Note: the PDK is modified. The flow below ran on ASAP7 with modified .lib files, in which the cells' delays, pin capacitances and power were randomly rescaled. The results are therefore not those of the original ASAP7. The other PDK files (.lef, .gds, wire RC) are unchanged.

--- config.mk ---
export PLATFORM = asap7
export DESIGN_NAME = elementwise_vec_stream_bridge
export DESIGN_NICKNAME = d
export VERILOG_FILES = /design/src/rtl/elementwise_pkg.sv /design/src/rtl/elementwise_result_serializer.sv /design/src/rtl/elementwise_vec_stream_bridge.sv
export SDC_FILE = /design/constraint.sdc
export NUM_CORES = 1
export LEC_CHECK = 0
export ABC_AREA = 0
export ABC_CLOCK_PERIOD_IN_PS = 1340
export BUFFER_PORTS_ARGS = -buffer_cell BUFx2_ASAP7_75t_R
export CAP_MARGIN = 20
export CORE_ASPECT_RATIO = 1.75
export CORE_UTILIZATION = 60
export CORNER = TC
export DETAILED_ROUTE_END_ITERATION = 7
export GPL_TIMING_DRIVEN = 0
export PLACE_DENSITY = 0.95
export RECOVER_POWER = 100
export SYNTH_ARGS = -nofsm -noshare
export SYNTH_HDL_FRONTEND = slang
export SYNTH_SLANG_ARGS = --single-unit
export TC_NLDM_LIB_FILES = /design/modified/asap7sc7p5t_AO_RVT_TT_nldm_211120.lib /design/modified/asap7sc7p5t_INVBUF_RVT_TT_nldm_220122.lib /design/modified/asap7sc7p5t_OA_RVT_TT_nldm_211120.lib /design/modified/asap7sc7p5t_SIMPLE_RVT_TT_nldm_211120.lib /design/modified/asap7sc7p5t_SEQ_RVT_TT_nldm_220123.lib
export TNS_END_PERCENT = 1
--- constraint.sdc ---
# times in ps, capacitances in fF
create_clock -name clk -period 1340 [get_ports clk]
set_input_delay 134 -clock clk [delete_from_list [all_inputs] [get_ports clk]]
set_output_delay 134 -clock clk [all_outputs]
set_load 2 [all_outputs]
--- src/rtl/elementwise_pkg.sv ---
// Shared definitions for the serial/parallel bridge around the 4-lane elementwise multiplier.
package elementwise_pkg;

  localparam int LANES = 4;

  typedef enum logic [1:0] {
    LOAD  = 2'd0,
    WAIT  = 2'd1,
    DRAIN = 2'd2
  } state_t;

  // Lane index successor; the 2-bit index wraps 3 -> 0 by construction.
  function automatic logic [1:0] next_idx(input logic [1:0] idx);
    return idx + 2'd1;
  endfunction

endpackage

--- src/rtl/elementwise_result_serializer.sv ---
// Captures the 4 parallel products on a load strobe and streams them out one per handshake.
module elementwise_result_serializer
  import elementwise_pkg::*;
#(
  parameter int N = 8
) (
  input  logic             clk,
  input  logic             rst,
  input  logic             load,
  input  logic [2*N-1:0]   result [0:LANES-1],
  input  logic             out_ready,
  output logic             out_valid,
  output logic             out_last,
  output logic [2*N-1:0]   out_data,
  output logic             done
);

  localparam int PW = 2 * N;
  typedef logic [PW-1:0] prod_t;

  prod_t      res_buf [0:LANES-1];
  logic [1:0] idx;
  logic       fire;

  assign fire = out_valid & out_ready;
  assign done = fire & (idx == 2'd3);

  // Capture buffer, drain index and registered output stage.
  always_ff @(posedge clk or posedge rst) begin
    if (rst) begin
      for (int i = 0; i < LANES; i++) res_buf[i] <= '0;
      idx       <= 2'd0;
      out_valid <= 1'b0;
      out_last  <= 1'b0;
      out_data  <= '0;
    end else if (load) begin
      for (int i = 0; i < LANES; i++) res_buf[i] <= result[i];
      idx       <= 2'd0;
      out_valid <= 1'b1;
      out_last  <= 1'b0;
      out_data  <= result[0];
    end else if (done) begin
      idx       <= 2'd0;
      out_valid <= 1'b0;
      out_last  <= 1'b0;
      out_data  <= '0;
    end else if (fire) begin
      idx       <= next_idx(idx);
      out_data  <= res_buf[next_idx(idx)];
      out_last  <= (next_idx(idx) == 2'd3);
    end
  end

endmodule

--- src/rtl/elementwise_vec_stream_bridge.sv ---
// Serial operand loader, latency wait and FSM feeding the parallel multiplier; results
// are streamed back out through the result serializer.
module elementwise_vec_stream_bridge
  import elementwise_pkg::*;
#(
  parameter int N       = 8,
  parameter int LATENCY = 1
) (
  input  logic             clk,
  input  logic             rst,
  input  logic             in_valid,
  output logic             in_ready,
  input  logic [N-1:0]     in_a,
  input  logic [N-1:0]     in_b,
  output logic [N-1:0]     mul_a [0:LANES-1],
  output logic [N-1:0]     mul_b [0:LANES-1],
  input  logic [2*N-1:0]   mul_result [0:LANES-1],
  output logic             out_valid,
  input  logic             out_ready,
  output logic [2*N-1:0]   out_data,
  output logic             out_last,
  output logic             busy,
  output logic [7:0]       vec_count
);

  state_t     state;
  state_t     state_nxt;
  logic [1:0] idx;
  logic [2:0] wait_cnt;
  logic       accept;
  logic       load;
  logic       done;

  assign accept = in_valid & in_ready;
  // The final WAIT cycle covers the operand register plus LATENCY multiplier stages.
  assign load   = (state == WAIT) && (wait_cnt == 3'(LATENCY));

  // Next-state decode.
  always_comb begin
    state_nxt = state;
    case (state)
      LOAD: begin
        if (accept && (idx == 2'd3)) state_nxt = WAIT;
        else                         state_nxt = LOAD;
      end
      WAIT: begin
        if (load) state_nxt = DRAIN;
        else      state_nxt = WAIT;
      end
      DRAIN: begin
        if (done) state_nxt = LOAD;
        else      state_nxt = DRAIN;
      end
      default: state_nxt = LOAD;
    endcase
  end

  // State register with handshake/status flags registered off the next state.
  always_ff @(posedge clk or posedge rst) begin
    if (rst) begin
      state     <= LOAD;
      in_ready  <= 1'b1;
      busy      <= 1'b0;
      wait_cnt  <= 3'd0;
      vec_count <= 8'd0;
    end else begin
      state    <= state_nxt;
      in_ready <= (state_nxt == LOAD);
      busy     <= (state_nxt != LOAD);
      if (state == WAIT) wait_cnt <= wait_cnt + 3'd1;
      else               wait_cnt <= 3'd0;
      if (done) vec_count <= vec_count + 8'd1;
    end
  end

  // Operand lanes are written in place as pairs arrive.
  always_ff @(posedge clk or posedge rst) begin
    if (rst) begin
      for (int i = 0; i < LANES; i++) begin
        mul_a[i] <= '0;
        mul_b[i] <= '0;
      end
      idx <= 2'd0;
    end else if (accept) begin
      mul_a[idx] <= in_a;
      mul_b[idx] <= in_b;
      idx        <= next_idx(idx);
    end
  end

  elementwise_result_serializer #(.N(N)) u_ser (
    .clk       (clk),
    .rst       (rst),
    .load      (load),
    .result    (mul_result),
    .out_ready (out_ready),
    .out_valid (out_valid),
    .out_last  (out_last),
    .out_data  (out_data),
    .done      (done)
  );

endmodule

--- asap7_excerpts/config.mk ---
# From asap7/config.mk (excerpt)
# The design's config.mk overrides what is set with ?=.
export DONT_USE_CELLS          = *x1p*_ASAP7* *xp*_ASAP7*
export DONT_USE_CELLS          += SDF* ICG*
export IO_PLACER_H             ?= M4
export IO_PLACER_V             ?= M5
export MIN_ROUTING_LAYER       ?= M2
export MIN_CLK_ROUTING_LAYER   ?= M4
export MAX_ROUTING_LAYER       ?= M7
--- asap7_excerpts/tech.lef ---
# From asap7/lef/asap7_tech_1x_201209.lef (excerpt)
LAYER M1
  TYPE ROUTING ;
  DIRECTION VERTICAL ;
  PITCH 0.036 ;
  WIDTH 0.018 ;
END M1
LAYER M2
  TYPE ROUTING ;
  DIRECTION HORIZONTAL ;
  WIDTH 0.018 ;
  PITCH 0.045 0.036 ;
END M2
LAYER M3
  TYPE ROUTING ;
  DIRECTION VERTICAL ;
  PITCH 0.036 ;
  WIDTH 0.018 ;
END M3
LAYER M4
  TYPE ROUTING ;
  DIRECTION HORIZONTAL ;
  PITCH 0.048 ;
  WIDTH 0.024 ;
END M4
LAYER M5
  TYPE ROUTING ;
  DIRECTION VERTICAL ;
  PITCH 0.048 ;
  WIDTH 0.024 ;
END M5
LAYER M6
  TYPE ROUTING ;
  DIRECTION HORIZONTAL ;
  PITCH 0.064 ;
  WIDTH 0.032 ;
END M6
LAYER M7
  TYPE ROUTING ;
  DIRECTION VERTICAL ;
  PITCH 0.064 ;
  WIDTH 0.032 ;
  TYPE ROUTING ;
  DIRECTION VERTICAL ;
END M7
# From asap7/lef/asap7sc7p5t_28_R_1x_220121a.lef (excerpt)
SITE asap7sc7p5t
  CLASS CORE ;
  SIZE 0.054 BY 0.270 ;
END asap7sc7p5t
--- asap7_excerpts/setRC.tcl ---
# From asap7/setRC.tcl (excerpt)
# kohm/um and fF/um, for estimates until the routed wires are extracted.
set_layer_rc -layer M2 -resistance 4.62311E-02 -capacitance 1.84542E-01
set_layer_rc -layer M3 -resistance 3.63251E-02 -capacitance 1.53955E-01
set_layer_rc -layer M4 -resistance 2.03083E-02 -capacitance 1.89434E-01
set_layer_rc -layer M5 -resistance 1.93005E-02 -capacitance 1.71593E-01
set_layer_rc -layer M6 -resistance 1.18619E-02 -capacitance 1.76146E-01
set_layer_rc -layer M7 -resistance 1.25311E-02 -capacitance 1.47030E-01
set_wire_rc -signal -resistance 3.23151E-02 -capacitance 1.73323E-01
set_wire_rc -clock -resistance 5.13971E-02 -capacitance 1.44549E-01
--- asap7_excerpts/modified/cells.lib ---
/* modified .lib (not the original values) */
/* An excerpt, not the whole library; the values are the modified ones that the flow read. It holds,
   for a selection of cell families, the type with the most instances after synthesis of run 1. Some
   cells of the worst setup path after synthesis of run 1 are included. Delay tables are given for
   some arcs of that path, cut to the rows and columns near its slews and loads. Of an arc's
   conditions, only those that set its delay on the path are kept. Further tables are examples, with
   their first few index points only. All files have the units and conditions of the first.
   Everything else is left out. */
/* /design/modified/asap7sc7p5t_AO_RVT_TT_nldm_211120.lib (modified) */
library (asap7sc7p5t_AO_RVT_TT_nldm_211120) {
  delay_model : table_lookup;
  capacitive_load_unit (1,ff);
  leakage_power_unit : "1pW";
  time_unit : "1ps";
  voltage_unit : "1V";
  input_threshold_pct_fall : 50;
  input_threshold_pct_rise : 50;
  nom_voltage : 0.7;
  output_threshold_pct_fall : 50;
  output_threshold_pct_rise : 50;
  slew_lower_threshold_pct_fall : 10;
  slew_lower_threshold_pct_rise : 10;
  slew_upper_threshold_pct_fall : 90;
  slew_upper_threshold_pct_rise : 90;
  lu_table_template (delay_template_7x7_x1) {
    variable_1 : input_net_transition;
    variable_2 : total_output_net_capacitance;
  }
  cell (AO21x1_ASAP7_75t_R) {
    area : 0.08748;
    leakage_power () {
      value : 118.906;
    }
    pin (Y) {
      direction : output;
      function : "(A1 * A2) + (B)";
      timing () {
        related_pin : "A1";
        timing_sense : positive_unate;
        timing_type : combinational;
        cell_rise (delay_template_7x7_x1) {
          index_1 ("5, 10");
          index_2 ("0.72, 1.44, 2.88");
          values ( \
            "16.1554, 19.3262, 25.0881", \
            "17.2288, 20.3982, 26.1547" \
          );
        }
      }
    }
    pin (A1) {
      direction : input;
      capacitance : 0.628308;
    }
    pin (A2) {
      direction : input;
      capacitance : 0.644123;
    }
    pin (B) {
      direction : input;
      capacitance : 0.644933;
    }
  }
}
/* /design/modified/asap7sc7p5t_INVBUF_RVT_TT_nldm_220122.lib (modified) */
library (asap7sc7p5t_INVBUF_RVT_TT_nldm_211120) {
  lu_table_template (delay_template_7x7_x1) {
    variable_1 : input_net_transition;
    variable_2 : total_output_net_capacitance;
  }
  cell (BUFx2_ASAP7_75t_R) {
    area : 0.0729;
    leakage_power () {
      value : 162.347;
    }
    pin (Y) {
      direction : output;
      function : "A";
      timing () {
        related_pin : "A";
        timing_sense : positive_unate;
        timing_type : combinational;
        cell_fall (delay_template_7x7_x1) {
          index_1 ("5, 10, 20");
          index_2 ("2.88, 5.76, 11.52");
          values ( \
            "16.999, 21.1566, 28.8024", \
            "18.3475, 22.5056, 30.1518", \
            "21.1871, 25.2922, 33.019" \
          );
        }
      }
    }
    pin (A) {
      direction : input;
      capacitance : 0.512908;
    }
  }
  cell (INVx1_ASAP7_75t_R) {
    area : 0.04374;
    leakage_power () {
      value : 69.0644;
    }
    pin (Y) {
      direction : output;
      function : "!A";
      timing () {
        related_pin : "A";
        timing_sense : negative_unate;
        timing_type : combinational;
        cell_fall (delay_template_7x7_x1) {
          index_1 ("5, 10, 20");
          index_2 ("2.88, 5.76, 11.52");
          values ( \
            "12.8165, 21.9752, 40.3197", \
            "14.5401, 23.6662, 41.9058", \
            "18.0337, 27.1431, 45.471" \
          );
        }
      }
    }
    pin (A) {
      direction : input;
      capacitance : 0.712917;
    }
  }
}
/* /design/modified/asap7sc7p5t_OA_RVT_TT_nldm_211120.lib (modified) */
library (asap7sc7p5t_OA_RVT_TT_nldm_211120) {
  lu_table_template (delay_template_7x7_x1) {
    variable_1 : input_net_transition;
    variable_2 : total_output_net_capacitance;
  }
  power_lut_template (power_template_7x7_x1) {
    variable_1 : input_transition_time;
    variable_2 : total_output_net_capacitance;
  }
  cell (OA21x2_ASAP7_75t_R) {
    area : 0.10206;
    leakage_power () {
      value : 209.83;
    }
    pin (Y) {
      direction : output;
      function : "(A1 * B) + (A2 * B)";
      timing () {
        related_pin : "B";
        timing_sense : positive_unate;
        timing_type : combinational;
        when : "(A1 * !A2)";
        cell_rise (delay_template_7x7_x1) {
          index_1 ("5, 10, 20");
          index_2 ("1.44, 2.88");
          values ( \
            "16.1267, 18.8482", \
            "16.9783, 19.6985", \
            "18.672, 21.3879" \
          );
        }
      }
      internal_power () {
        related_pin : "B";
        when : "(!A1 * A2)";
        rise_power (power_template_7x7_x1) {
          index_1 ("5, 10");
          index_2 ("1.44, 2.88");
          values ( \
            "0.16305, 0.17093", \
            "0.159574, 0.167216" \
          );
        }
      }
    }
    pin (A1) {
      direction : input;
      capacitance : 0.549137;
    }
    pin (A2) {
      direction : input;
      capacitance : 0.579042;
    }
    pin (B) {
      direction : input;
      capacitance : 0.566927;
    }
  }
}
/* /design/modified/asap7sc7p5t_SIMPLE_RVT_TT_nldm_211120.lib (modified) */
library (asap7sc7p5t_SIMPLE_RVT_TT_nldm_211120) {
  lu_table_template (delay_template_7x7_x1) {
    variable_1 : input_net_transition;
    variable_2 : total_output_net_capacitance;
  }
  power_lut_template (power_template_7x7_x1) {
    variable_1 : input_transition_time;
    variable_2 : total_output_net_capacitance;
  }
  cell (AND3x1_ASAP7_75t_R) {
    area : 0.08748;
    leakage_power () {
      value : 145.094;
    }
    pin (Y) {
      direction : output;
      function : "(A * B * C)";
      timing () {
        related_pin : "A";
        timing_sense : positive_unate;
        timing_type : combinational;
        cell_rise (delay_template_7x7_x1) {
          index_1 ("5, 10");
          index_2 ("0.72, 1.44");
          values ( \
            "15.7703, 18.4936", \
            "16.7033, 19.4607" \
          );
        }
      }
    }
    pin (A) {
      direction : input;
      capacitance : 0.542575;
    }
    pin (B) {
      direction : input;
      capacitance : 0.508774;
    }
    pin (C) {
      direction : input;
      capacitance : 0.508107;
    }
  }
  cell (NAND2x1_ASAP7_75t_R) {
    area : 0.08748;
    leakage_power () {
      value : 59.3031;
    }
    pin (Y) {
      direction : output;
      function : "(!A) + (!B)";
      timing () {
        related_pin : "B";
        timing_sense : negative_unate;
        timing_type : combinational;
        cell_rise (delay_template_7x7_x1) {
          index_1 ("20, 40");
          index_2 ("0.72, 1.44");
          values ( \
            "13.4415, 16.9477", \
            "17.9537, 22.7374" \
          );
        }
      }
      internal_power () {
        related_pin : "B";
        rise_power (power_template_7x7_x1) {
          index_1 ("5, 10");
          index_2 ("0.72, 1.44");
          values ( \
            "0.33156, 0.34475", \
            "0.318517, 0.32885" \
          );
        }
      }
    }
    pin (A) {
      direction : input;
      capacitance : 1.24763;
    }
    pin (B) {
      direction : input;
      capacitance : 1.24782;
    }
  }
  cell (NOR2x1_ASAP7_75t_R) {
    area : 0.08748;
    leakage_power () {
      value : 101.758;
    }
    pin (Y) {
      direction : output;
      function : "(!A * !B)";
      timing () {
        related_pin : "A";
        timing_sense : negative_unate;
        timing_type : combinational;
        cell_rise (delay_template_7x7_x1) {
          index_1 ("5, 10, 20");
          index_2 ("0.72, 1.44, 2.88");
          values ( \
            "5.60268, 7.29635, 10.6329", \
            "6.51035, 8.2174, 11.5713", \
            "7.95149, 9.85099, 13.2229" \
          );
        }
      }
    }
    pin (A) {
      direction : input;
      capacitance : 1.39189;
    }
    pin (B) {
      direction : input;
      capacitance : 1.41388;
    }
  }
  cell (OR2x2_ASAP7_75t_R) {
    area : 0.08748;
    leakage_power () {
      value : 150.186;
    }
    pin (Y) {
      direction : output;
      function : "(A) + (B)";
    }
    pin (A) {
      direction : input;
      capacitance : 0.557389;
    }
    pin (B) {
      direction : input;
      capacitance : 0.57284;
    }
  }
  cell (OR4x1_ASAP7_75t_R) {
    area : 0.10206;
    pin (Y) {
      direction : output;
      function : "(A) + (B) + (C) + (D)";
      timing () {
        related_pin : "D";
        timing_sense : positive_unate;
        timing_type : combinational;
        cell_fall (delay_template_7x7_x1) {
          index_1 ("10, 20, 40");
          index_2 ("0.72, 1.44");
          values ( \
            "28.6403, 31.7245", \
            "30.0572, 33.1574", \
            "32.6505, 35.7416" \
          );
        }
      }
    }
    pin (A) {
      direction : input;
      capacitance : 0.655793;
    }
    pin (B) {
      direction : input;
      capacitance : 0.60704;
    }
    pin (C) {
      direction : input;
      capacitance : 0.602555;
    }
    pin (D) {
      direction : input;
      capacitance : 0.623955;
    }
  }
  cell (TIEHIx1_ASAP7_75t_R) {
    area : 0.04374;
    leakage_power () {
      value : 0.78915;
    }
    pin (H) {
      direction : output;
      function : "1";
    }
  }
  cell (XNOR2x2_ASAP7_75t_R) {
    area : 0.16038;
    leakage_power () {
      value : 241.268;
    }
    pin (Y) {
      direction : output;
      function : "(A * B) + (!A * !B)";
      timing () {
        related_pin : "A";
        timing_sense : positive_unate;
        timing_type : combinational;
        when : "B";
        cell_rise (delay_template_7x7_x1) {
          index_1 ("5, 10");
          index_2 ("1.44, 2.88");
          values ( \
            "15.4174, 18.0193", \
            "16.2303, 18.8319" \
          );
        }
      }
    }
    pin (A) {
      direction : input;
      capacitance : 0.914296;
    }
    pin (B) {
      direction : input;
      capacitance : 0.883927;
    }
  }
}
/* /design/modified/asap7sc7p5t_SEQ_RVT_TT_nldm_220123.lib (modified) */
library (asap7sc7p5t_SEQ_RVT_TT_nldm_220123) {
  lu_table_template (delay_template_7x7) {
    variable_1 : input_net_transition;
    variable_2 : total_output_net_capacitance;
  }
  power_lut_template (passive_power_template_7x1) {
    variable_1 : input_transition_time;
  }
  cell (DFFASRHQNx1_ASAP7_75t_R) {
    area : 0.37908;
    leakage_power () {
      value : 213.531;
    }
    pin (QN) {
      direction : output;
      function : "IQN";
      timing () {
        related_pin : "CLK";
        timing_sense : non_unate;
        timing_type : rising_edge;
        cell_rise (delay_template_7x7) {
          index_1 ("5, 10, 20");
          index_2 ("0.72, 1.44");
          values ( \
            "52.3117, 57.6021", \
            "54.0709, 59.3595", \
            "57.4934, 62.7997" \
          );
        }
      }
    }
    pin (CLK) {
      direction : input;
      capacitance : 0.449012;
      internal_power () {
        when : "(!D * !RESETN * !SETN * !QN)";
        rise_power (passive_power_template_7x1) {
          index_1 ("5, 10, 20");
          values ( \
            "0.264344, 0.261467, 0.256636" \
          );
        }
      }
    }
    pin (D) {
      direction : input;
      capacitance : 0.544829;
    }
    pin (RESETN) {
      direction : input;
      capacitance : 0.717596;
    }
    pin (SETN) {
      direction : input;
      capacitance : 1.04707;
    }
    ff (IQN,IQNN) {
      clear : "!SETN";
      clocked_on : "CLK";
      next_state : "!D";
      preset : "!RESETN";
    }
  }
}
The following results are with the modified .lib, not the original.
# Use of the excerpt's cells after synthesis of run 1
# synth_cells_by_type
lib_cell,n,area_um2
DFFASRHQNx1,149,56.483
INVx1,132,5.774
OA21x2,129,13.166
NAND2x1,98,8.573
OR2x2,35,3.062
BUFx2,34,2.479
AND3x1,22,1.925
XNOR2x2,7,1.123
OR4x1,6,0.612
AO21x1,4,0.350
NOR2x1,2,0.175
TIEHIx1,1,0.044
other types (15),81,10.060
total,700,103.824

# Cell delays on the worst setup path before layout of run 1
# OpenSTA, ideal clock, no wires.
# synth_path_start
path_type,input-to-reg
input_arrival_ps,134.0
# synth_arcs
lib_cell,pins,edges,input_slew_ps,fanout,output_load_fF,cell_delay_ps,t_out_ps
INVx1,A to Y,rise to fall,0.0,5,3.10,11.8,145.8
OR4x1,D to Y,fall to fall,21.7,1,0.51,29.4,175.2
BUFx2,A to Y,fall to fall,9.9,6,5.37,21.9,197.1
BUFx2,A to Y,fall to fall,17.7,10,8.47,28.3,225.4
NAND2x1,B to Y,fall to rise,25.7,1,0.57,13.9,239.3
OA21x2,B to Y,rise to rise,17.9,1,0.54,16.6,255.9
# synth_path_end
arrival_ps,255.9
required_ps,1321.2
slack_ps,1065.3

The following results are with the modified .lib, not the original.
==> metrics.cfg, run 1 <==
[run_status]
status = finished, final reports clean

[route]
wire_per_inst_um = 1.91
num_vias = 7361
drt_wl_total_mm = 2.26
dr.pass1.iters = 4
detail_route.vias_per_cell = 6.21
antenna_left = 0
drt_iter0_drc = 210
route.detailed.drc = 0

[sta]
rsz0062_at_grt = false
fin_tns_setup_ps = 0
fin_crit_sh_pct = 26.1
drv_slew = 0
min_period_ps = 350
finalSetupViolCount = 0
worst_slew_pin_slew_ps = 261
skew_ps = 6.63
relSlewSlack_pct = 18.4
fmax_mhz = 2860
finalHoldViolCount = 0

[clock_network]
cts_resized = 0
cts_tree = built
cts_hold_buf = 0
path_clk_slew_ps = 11
clockBufferDepth = 2
clock_latency_ps = 66
cts_buffers = 17
cts.htree.levels = 4
post_cts.repair.setup_buffers = 0
cts_sinks = 149
cts-root-buf = BUFx4

[synthesis]
yosysMostFrequentCell = DFFASRHQNx1
synthArstFlopShare_pct = 100
ys_ff_latch = 149
syn_area_sq_um = 104
syn_inst = 700
yosysUniqueCellTypes = 27
synth_top_area_share_pct = 54.4
synth_area_leader_cell = DFFASRHQNx1
synth_comb_area_leader = compound AO/OA/AOI/OAI gates
ys.warnings.count = 1
ys_top_cells_by_count = DFFASRHQNx1, INVx1, OA21x2
synth_area_leaders = DFFASRHQNx1, OA21x2, NAND2x1
synth_ff_type = DFFASRHQNx1
yosysSeqAreaShare_pct = 54.4
synth_xor_area_share_pct = 1.40
synth_compound_area_share_pct = 19.3
yosys.area_share.adder_pct = 0
synth_area_per_cell_sq_um = 0.148
yosys.area_share.simple_pct = 15.1

[worst_hold_path]
hp-start = vec_count[7]
hold_class = flop to flop

[critical_path]
rr_worst_depth = 7
r2r-end = u_ser.res_buf[37]
crit_cells = 3
arrival_ps = 383
critPathMaxFanout = 59
cp.required_ps = 1373
critPathCaptureType = async pin
crit_type = input pin to async pin
critical_path.max_stage_delay_ps = 103
cp-endpoint = in_ready
r2r_slack_ps = 1071
cp-start-kind = input pin
path_common_cell = BUFx2
crit_chain = BUFx2 > INVx1 > BUFx2
cp_top_family = buffers and inverters
reg2reg_from = wait_cnt[1]
slowest_stage = BUFx2
path_buf_inv = 3
startpoint = rst

[pwr]
p_total_uw = 747
vdd_drop_max_v = 0.00214
p_leak_nw = 92.3
p_per_area_nw_per_um2 = 5690

[layout]
design_area_sq_um = 131
final_cell_count_no_fill = 1185
antenna_cells = 0
syn_to_final_growth_pct = 26.5
fin_nets = 1128
drive_gt1_share_pct = 44.0

[global_routing]
gr-total-overflow = 0
grt_usage_pct = 12.2
grt_pass1_vias = 7189
grt_pass1_wl_mm = 3.57
grt_max_degree = 63

[die]
io_pins = 176
die_x_um = 11.9
dieHeight_um = 19.4
start_util_pct = 60.8
num_rows = 64
die_area_sq_um = 232
core_sq_um = 171

[place]
place_hpwl_mm = 1.79
gp_congestion = 0.539
placed_area_sq_um = 128
place.port_buffers = 175
dpl.cell_count = 1153

[flow_run]
max_cap_violations = 0

[flip-flops by register name, summed over array words and instances, names as in the netlist, 3 cells and up]
name / count
u_ser.res_buf: 48
u_ser.out_data: 16
wait_cnt: 3
mul_a: 32
vec_count: 8
mul_b: 32
[layout make-up]
class                   count  area (sq um)
multi-input cells         371          37.1
inverters                 133          5.83
tie cells                 149          6.52
flip-flops and latches    149          56.5
clock inverters             9         0.671
clock buffers              23          4.55
repair buffers            177          12.9
fillers                   804          39.5
plain buffers              46          3.47
well taps                 128          3.73
[layout by cell type, fill, tap and decap left out, drive strengths merged]
cell,instances
AND2,5
AND3,22
AND4,1
AO21,4
AOI21,1
BUF,246
DFFASRHQN,149
INV,142
NAND2,98
NOR2,2
OA21,129
OA211,16
OA22,16
OAI21,19
OR2,35
OR3,6
OR4,6
OR5,2
TIEHI,149
XNOR2,8
XOR2,1
[power breakdown]
group          internal, mW  total [mW]  switching (mW)
registers             0.227       0.278          0.0506
logic                 0.190       0.338           0.147
clock network        0.0793       0.131          0.0520
total                 0.497       0.747           0.250
[stage by stage]
step           utilization (%)  setup slack, ps  hold WS (ps)
6_report                  76.9              990          64.2
4_1_cts                   77.8             1018          64.7
5_1_grt                   76.9              981          65.5
3_3_place_gp              74.2              520          63.8
2_1_floorplan                -              665          65.4
3_5_place_dp              74.8             1037          64.7
[per-layer routing]
metal | GRT usage, % | vias to the layer above | routed length, um
M7 | 0 | - | 0
M6 | 0 | 0 | 0
M5 | 4.10 | 0 | 85
M4 | 3.58 | 95 | 277
M3 | 28.0 | 559 | 1280
M2 | 23.3 | 3973 | 616
M1 | - | 2734 | -
[worst min-delay path by stage]
| stage | to | slack, ps | cells past startpoint |
|---|---|---|---|
| after floorplan | u_ser.res_buf[15] | 65 | 2 |
| after global placement | vec_count[7] | 64 | 2 |
| after detailed placement | vec_count[7] | 65 | 2 |
| after CTS | vec_count[7] | 65 | 2 |
| after global routing | vec_count[7] | 65 | 2 |
| final | vec_count[7] | 64 | 2 |
[logic make-up after synthesis]
logic type      after synthesis
simple gates                177
compound gates              185
xor+xnor                      9
buf+inv                     179
flops                       149
other cells                   1
[worst register-to-register path: stages, from the launching register on]
cell and delay (ps):
DFFASRHQNx1 75, NAND2x1 21, OR4x1 30, BUFx2 19
BUFx2 25, BUFx2 39, NAND2x1 24, OA21x2 18
Power figures use the tool's default switching activity.
==> run 2: changes to the inputs <==
ABC_CLOCK_PERIOD_IN_PS = 303   (was 1340)
CORE_UTILIZATION = 50   (was 60)
PLACE_DENSITY = 0.88   (was 0.95)
clock period = 303 ps   (was 1340 ps; I/O delays follow)
The following results are with the modified .lib, not the original.
==> run 2 against run 1 <==
Global-route usage decreased by 0.97 points. Highest routed layer unchanged. Core utilization decreased by 8.0 points. Clock power increased to 4.0 times the previous value. Worst hold slack got worse by 60 ps. Non-clock buffer count increased by 131. Largest power group unchanged. Via count increased by 7.3%. Wire length increased by 9.4%. Final cell count increased by 12%. First-iteration DRC count decreased by 39%. Sequential power increased to 4.4 times the previous value.
==> metrics.cfg, run 2 (synthesis results as in run 1) <==
[critical_path]
r2r-end = u_ser.res_buf[42]
arrival_ps = 299
reg2reg_from = wait_cnt[1]
cp-start-kind = flop
cp.required_ps = 347
critPathCaptureType = flop
r2r_slack_ps = 48
crit_type = flop to flop
critPathMaxFanout = 10
rr_worst_depth = 7

[sta]
worst_slew_pin_slew_ps = 273
rsz0062_at_grt = false
fmax_mhz = 3920
finalSetupViolCount = 0
finalHoldViolCount = 0
drv_slew = 0
min_period_ps = 255
holdWs_ps = 4.01
skew_ps = 4.23
relSlewSlack_pct = 14.8
fin_crit_sh_pct = 84.2

[layout]
final_common_cell = BUFx2
final_cell_mix = BUFx2, DFFASRHQNx1, TIEHIx1
top_register = u_ser.res_buf
fin_nets = 1259
syn_to_final_growth_pct = 36.1
n_fill_cell = 929
largest_reg_flops = 48
largestRegisters = u_ser.res_buf (48), mul_a (32), mul_b (32)
antenna_cells = 0
drive_gt1_share_pct = 50.1
design_area_sq_um = 141

[die]
die_x_um = 12.9
io_pins = 176
die_area_sq_um = 272
core_sq_um = 205
start_util_pct = 50.6
num_rows = 70
dieHeight_um = 21.1

[pwr]
p_seq_share_pct = 37.4
p_leak_nw = 104
vdd_drop_max_v = 0.0125
pwr-share-clk_pct = 15.8
power_frac_comb_pct = 46.8
p_sw_share_pct = 33.8
internal-power_mw = 2.18
power.switching_mw = 1.11
p_per_area_nw_per_um2 = 23300

[route]
detail_route.vias_per_cell = 5.95
dr.pass1.iters = 4
wire_per_inst_um = 1.87
num_vias = 7895
drt_wl_total_mm = 2.48
antenna_left = 0
drt_iter0_drc = 129
route.detailed.drc = 0

[clock_network]
cts_tree = built
cts_buffers = 17
cts-root-buf = BUFx4
clockBufferDepth = 2
cts_sinks = 149
clock_latency_ps = 64
cts.htree.levels = 4
path_clk_slew_ps = 14
post_cts.repair.setup_buffers = 0

[place]
place.port_buffers = 175
gp_congestion = 0.544
placed_area_sq_um = 128
place_hpwl_mm = 1.83

[worst_hold_path]
hold_class = input pin to flop
holdPathEnd = u_ser.res_buf[22]
hp-start = mul_result[22]
holdPathStages = 4

[global_routing]
grt_usage_pct = 11.2
grt_pass1_vias = 7690
grt_max_degree = 62
grt_pass1_wl_mm = 3.84
gr-total-overflow = 0

[run_status]
status = finished, final reports clean

[flow_run]
max_cap_violations = 0

## run 2: changes by cell type in the layout (fill, tap and decap cells not counted), sizes merged
| cell | before | now |
|---|---|---|
| BUF | 246 | 375 |
## run 2: worst max-delay path by stage
stage                 startpoint                 to  slack [ps]
floorplan                    rst           in_ready           1
global placement             rst           in_ready         -90
detailed placement  u_ser.idx[1]  u_ser.out_data[1]          62
CTS                 u_ser.idx[1]  u_ser.out_data[1]          59
global route         wait_cnt[1]  u_ser.res_buf[33]          39
finish               wait_cnt[1]  u_ser.res_buf[42]          48
## run 2: final cells by class
type | count | area (sq um) | area share [%]
Sequential cell | 149 | 56.5 | 40.0
Clock inverter | 9 | 0.612 | 0.433
Tie cell | 149 | 6.52 | 4.61
Inverter | 133 | 5.83 | 4.13
Tap cell | 140 | 4.08 | 2.89
Clock buffer | 21 | 3.95 | 2.80
Multi-Input combinational cell | 371 | 37.1 | 26.3
Buffer | 46 | 3.85 | 2.72
Timing Repair Buffer | 308 | 22.8 | 16.1
## run 2: routing by layer
| metal | wire length, um | GRT usage [%] |
|---|---|---|
| M4 | 280 | 3.78 |
| M5 | 65 | 2.48 |
| M3 | 1450 | 27.6 |
| M6 | 0 | 0 |
| M7 | 0 | 0 |
| M2 | 678 | 20.1 |
## run 2: timing repair
action | 4_1_cts | 5_1_grt
hold endpoints to repair | 160 | 0
hold buffers | 131 | 0
gates resized for setup | 0 | 0
## run 2: per-stage QoR
stage | instances | TNS [ps] | utilization (%) | total power, mW | worst slack, ps
global placement | 1163 | -90.3 | 62.0 | 2.72 | -90.3
global route | 1326 | 0 | 68.9 | 3.39 | 39.2
detailed placement | 1165 | 0 | 62.4 | 2.75 | 62.4
floorplan | 848 | 0 | - | 2.39 | 1.15
CTS | 1326 | 0 | 69.3 | 3.30 | 58.8
finish | 1326 | 0 | 68.9 | 3.29 | 48.0
## run 2: power groups by stage
stage / sequential, mW / clock [mW] / combinational, mW
2_1_floorplan: 1.21 / 0 / 1.18
3_3_place_gp: 1.23 / 0 / 1.49
3_5_place_dp: 1.24 / 0 / 1.51
4_1_cts: 1.23 / 0.523 / 1.55
5_1_grt: 1.25 / 0.541 / 1.60
6_report: 1.23 / 0.519 / 1.54
## run 2: critical path, stage by stage (launching register included)
cell	delay, ps
DFFASRHQNx1	74
NAND2x1	19
OR4x1	30
BUFx2	20
BUFx2	29
BUFx12f	23
NAND2x1	14
OA21x2	18
==> run 3: changes to the inputs <==
ABC_AREA = 1   (was 0)
ABC_CLOCK_PERIOD_IN_PS = 255   (was 303)
CORE_UTILIZATION = 56   (was 50)
PLACE_DENSITY = 0.92   (was 0.88)
clock period = 255 ps   (was 303 ps; I/O delays follow)
The following results are with the modified .lib, not the original.
==> run 3 against run 2 <==
First-iteration DRC count decreased by 4.7%. Non-clock buffer count increased by 40. Count of clock-buffer cells in the layout increased by 1. Setup slack got worse by 35 ps. Global-route usage increased by 2.9 points. Combinational power increased by 42%. Synthesized area increased by 12%. Synthesized cell count increased by 16%. Register-to-register slack got worse by 35 ps. Wire length increased by 25%. Via count increased by 22%. Power increased by 35%. Largest power group unchanged. Highest routed layer unchanged.
==> metrics.cfg, run 3 <==
[synthesis]
ys_top_cells_by_count = DFFASRHQNx1, NOR2x1, INVx1
ys.warnings.count = 1
synth_ff_type = DFFASRHQNx1
syn_area_sq_um = 116
ys_ff_latch = 165
synth_area_per_cell_sq_um = 0.143
synth_area_leader_cell = DFFASRHQNx1
synth_top_area_share_pct = 53.7
synthArstFlopShare_pct = 100
yosysSeqAreaShare_pct = 53.7
synth_area_leaders = DFFASRHQNx1, NOR2x1, AO21x1
yosysUniqueCellTypes = 25
yosysMostFrequentCell = DFFASRHQNx1
syn_inst = 814

[pwr]
p_leak_nw = 116
vdd_drop_max_v = 0.0151
p_per_area_nw_per_um2 = 27800

[place]
placed_area_sq_um = 142
place.port_buffers = 175
place_hpwl_mm = 1.97
dp_slack_ps = 18.8
gp_congestion = 0.547

[run_status]
status = finished, final reports clean

[die]
num_rows = 70
io_pins = 176
dieHeight_um = 21.1
core_sq_um = 205
start_util_pct = 56.8
die_x_um = 12.9
die_area_sq_um = 272

[route]
drt_wl_total_mm = 3.08
num_vias = 9644
drt-m2-wl_um = 786
route.detailed.drc = 0
wl_m3_mm = 1.82
antenna_left = 0
wire_per_inst_um = 2.06
dr.pass1.iters = 4
wl_m4_um = 359
detail_route.vias_per_cell = 6.44
drt_iter0_drc = 123

[layout]
largest_reg_flops = 64
drive_gt1_share_pct = 34.3
fin_nets = 1429
antenna_cells = 0
largestRegisters = u_ser.res_buf (64), mul_a (32), mul_b (32)
top_register = u_ser.res_buf
final_util_pct = 77.5
design_area_sq_um = 159
n_fill_cell = 719
final_cell_mix = BUFx2, DFFASRHQNx1, TIEHIx1
final_common_cell = BUFx2
syn_to_final_growth_pct = 36.5

[critical_path]
cp.required_ps = 299
path_common_cell = BUFx6f
r2r-end = u_ser.res_buf[18]
reg2reg_from = wait_cnt[0]
cp-start-kind = flop
rr_worst_depth = 6
slowest_stage = DFFASRHQNx1
cp_top_family = buffers and inverters
crit_chain = INVx1 > AND3x1 > BUFx6f > BUFx6f > BUFx2 > AO21x1
r2r_slack_ps = 13
path_buf_inv = 4
critPathMaxFanout = 10
crit_cells = 6
critical_path.max_stage_delay_ps = 70
startpoint = wait_cnt[0]
crit_type = flop to flop
critPathCaptureType = flop
arrival_ps = 286
cp-endpoint = u_ser.res_buf[18]

[global_routing]
grt_max_degree = 62
grt_pass1_wl_mm = 4.82
grt_pass1_vias = 9365
grt_usage_pct = 14.1
gr-total-overflow = 0

[clock_network]
clock_latency_ps = 65
clockBufferDepth = 2
path_clk_slew_ps = 14
cts_tree = built
cts_buffers = 17
post_cts.repair.setup_buffers = 0
cts_sinks = 165
cts.htree.levels = 4
cts-root-buf = BUFx4

[worst_hold_path]
hold_class = input pin to flop

[sta]
skew_ps = 4.69
fmax_mhz = 4130
drv_slew = 0
worst_slew_pin_slew_ps = 232
fin_ws_ps = 12.9
min_period_ps = 242
fin_crit_sh_pct = 94.9
relSlewSlack_pct = 27.7
rsz0062_at_grt = false
finalSetupViolCount = 0
finalHoldViolCount = 0

[flow_run]
max_cap_violations = 0

run 3: changes by cell type after synthesis, moves of 16 or more:
cell	previous run	this run
OA211x2	16	0
OR2x2	35	0
OAI21x1	19	39
OA22x2	16	0
AND3x1	22	58
DFFASRHQNx1	149	165
NOR2x1	2	155
OA21x2	129	2
AOI22x1	0	16
AO21x1	4	132
NAND2x1	98	7
run 3: power breakdown:
group          internal (mW)  total, mW  switching, mW
Sequential              1.19       1.49          0.298
Combinational           1.08       2.18           1.09
Clock                  0.447      0.757          0.310
Total                   2.72       4.42           1.70
run 3: routing by layer:
layer,up-vias,global-route usage [%],part of all wire (%)
M7,-,0,0
M3,935,35.1,59
M2,5148,25.0,25
M5,0,4.24,4.0
M4,136,3.23,12
M6,0,0,0
M1,3425,-,-
run 3: metrics by stage:
stage / TNS, ps / power [mW] / instances / hold slack [ps]
6_report: 0 / 4.42 / 1497 / 2.18
3_5_place_dp: 0 / 3.57 / 1296 / 45.4
2_1_floorplan: 0 / 3.13 / 978 / 32.4
3_3_place_gp: -49.0 / 3.53 / 1293 / 45.6
5_1_grt: 0 / 4.53 / 1497 / 0.359
4_1_cts: 0 / 4.36 / 1494 / 0.251
run 3: tightest hold or removal path, cell delays in order:
cell	delay, ps
BUFx2	12
BUFx2	16
AND3x1	11
AO21x1	16
run 3: logic make-up (layout without fill, tap and decap cells):
group                     count (synthesis)  in the layout  synth area share, %
DFF                                     165            165                 53.7
other                                     1            165               0.0376
buffers and inverters                   200            579                 9.82
AOI/OAI and AO/OA                       193            193                 16.5
and+or+nand+nor                         247            247                 18.9
xor gates and xnor gates                  8              8                 1.10
run 3: worst min path at each step:
| stage | from | end | slack [ps] | cells past startpoint |
|---|---|---|---|---|
| 3_3_place_gp | mul_result[28] | u_ser.res_buf[28] | 46 | 2 |
| 2_1_floorplan | mul_result[10] | u_ser.res_buf[10] | 32 | 1 |
| 4_1_cts | in_a[0] | mul_a[16] | 0.3 | 4 |
| 5_1_grt | in_a[1] | mul_a[17] | 0.4 | 4 |
| 6_report | in_b[0] | mul_b[0] | 2 | 4 |
| 3_5_place_dp | rst | mul_b[6] | 45 | 3 |
run 3: what timing repair did:
item	4_1_cts	5_1_grt
resized for setup	0	0
hold endpoints to repair	206	3
hold buffers	167	3
run 3: cell type report:
type	instances	area [sq um]	area share (%)
Sequential cell	165	62.5	39.4
Multi-Input combinational cell	448	42.4	26.7
Timing Repair Buffer	348	25.7	16.2
Tie cell	165	7.22	4.54
Inverter	154	6.95	4.38
Clock buffer	22	4.77	3.00
Buffer	46	4.45	2.80
Tap cell	140	4.08	2.57
Clock inverter	9	0.773	0.486
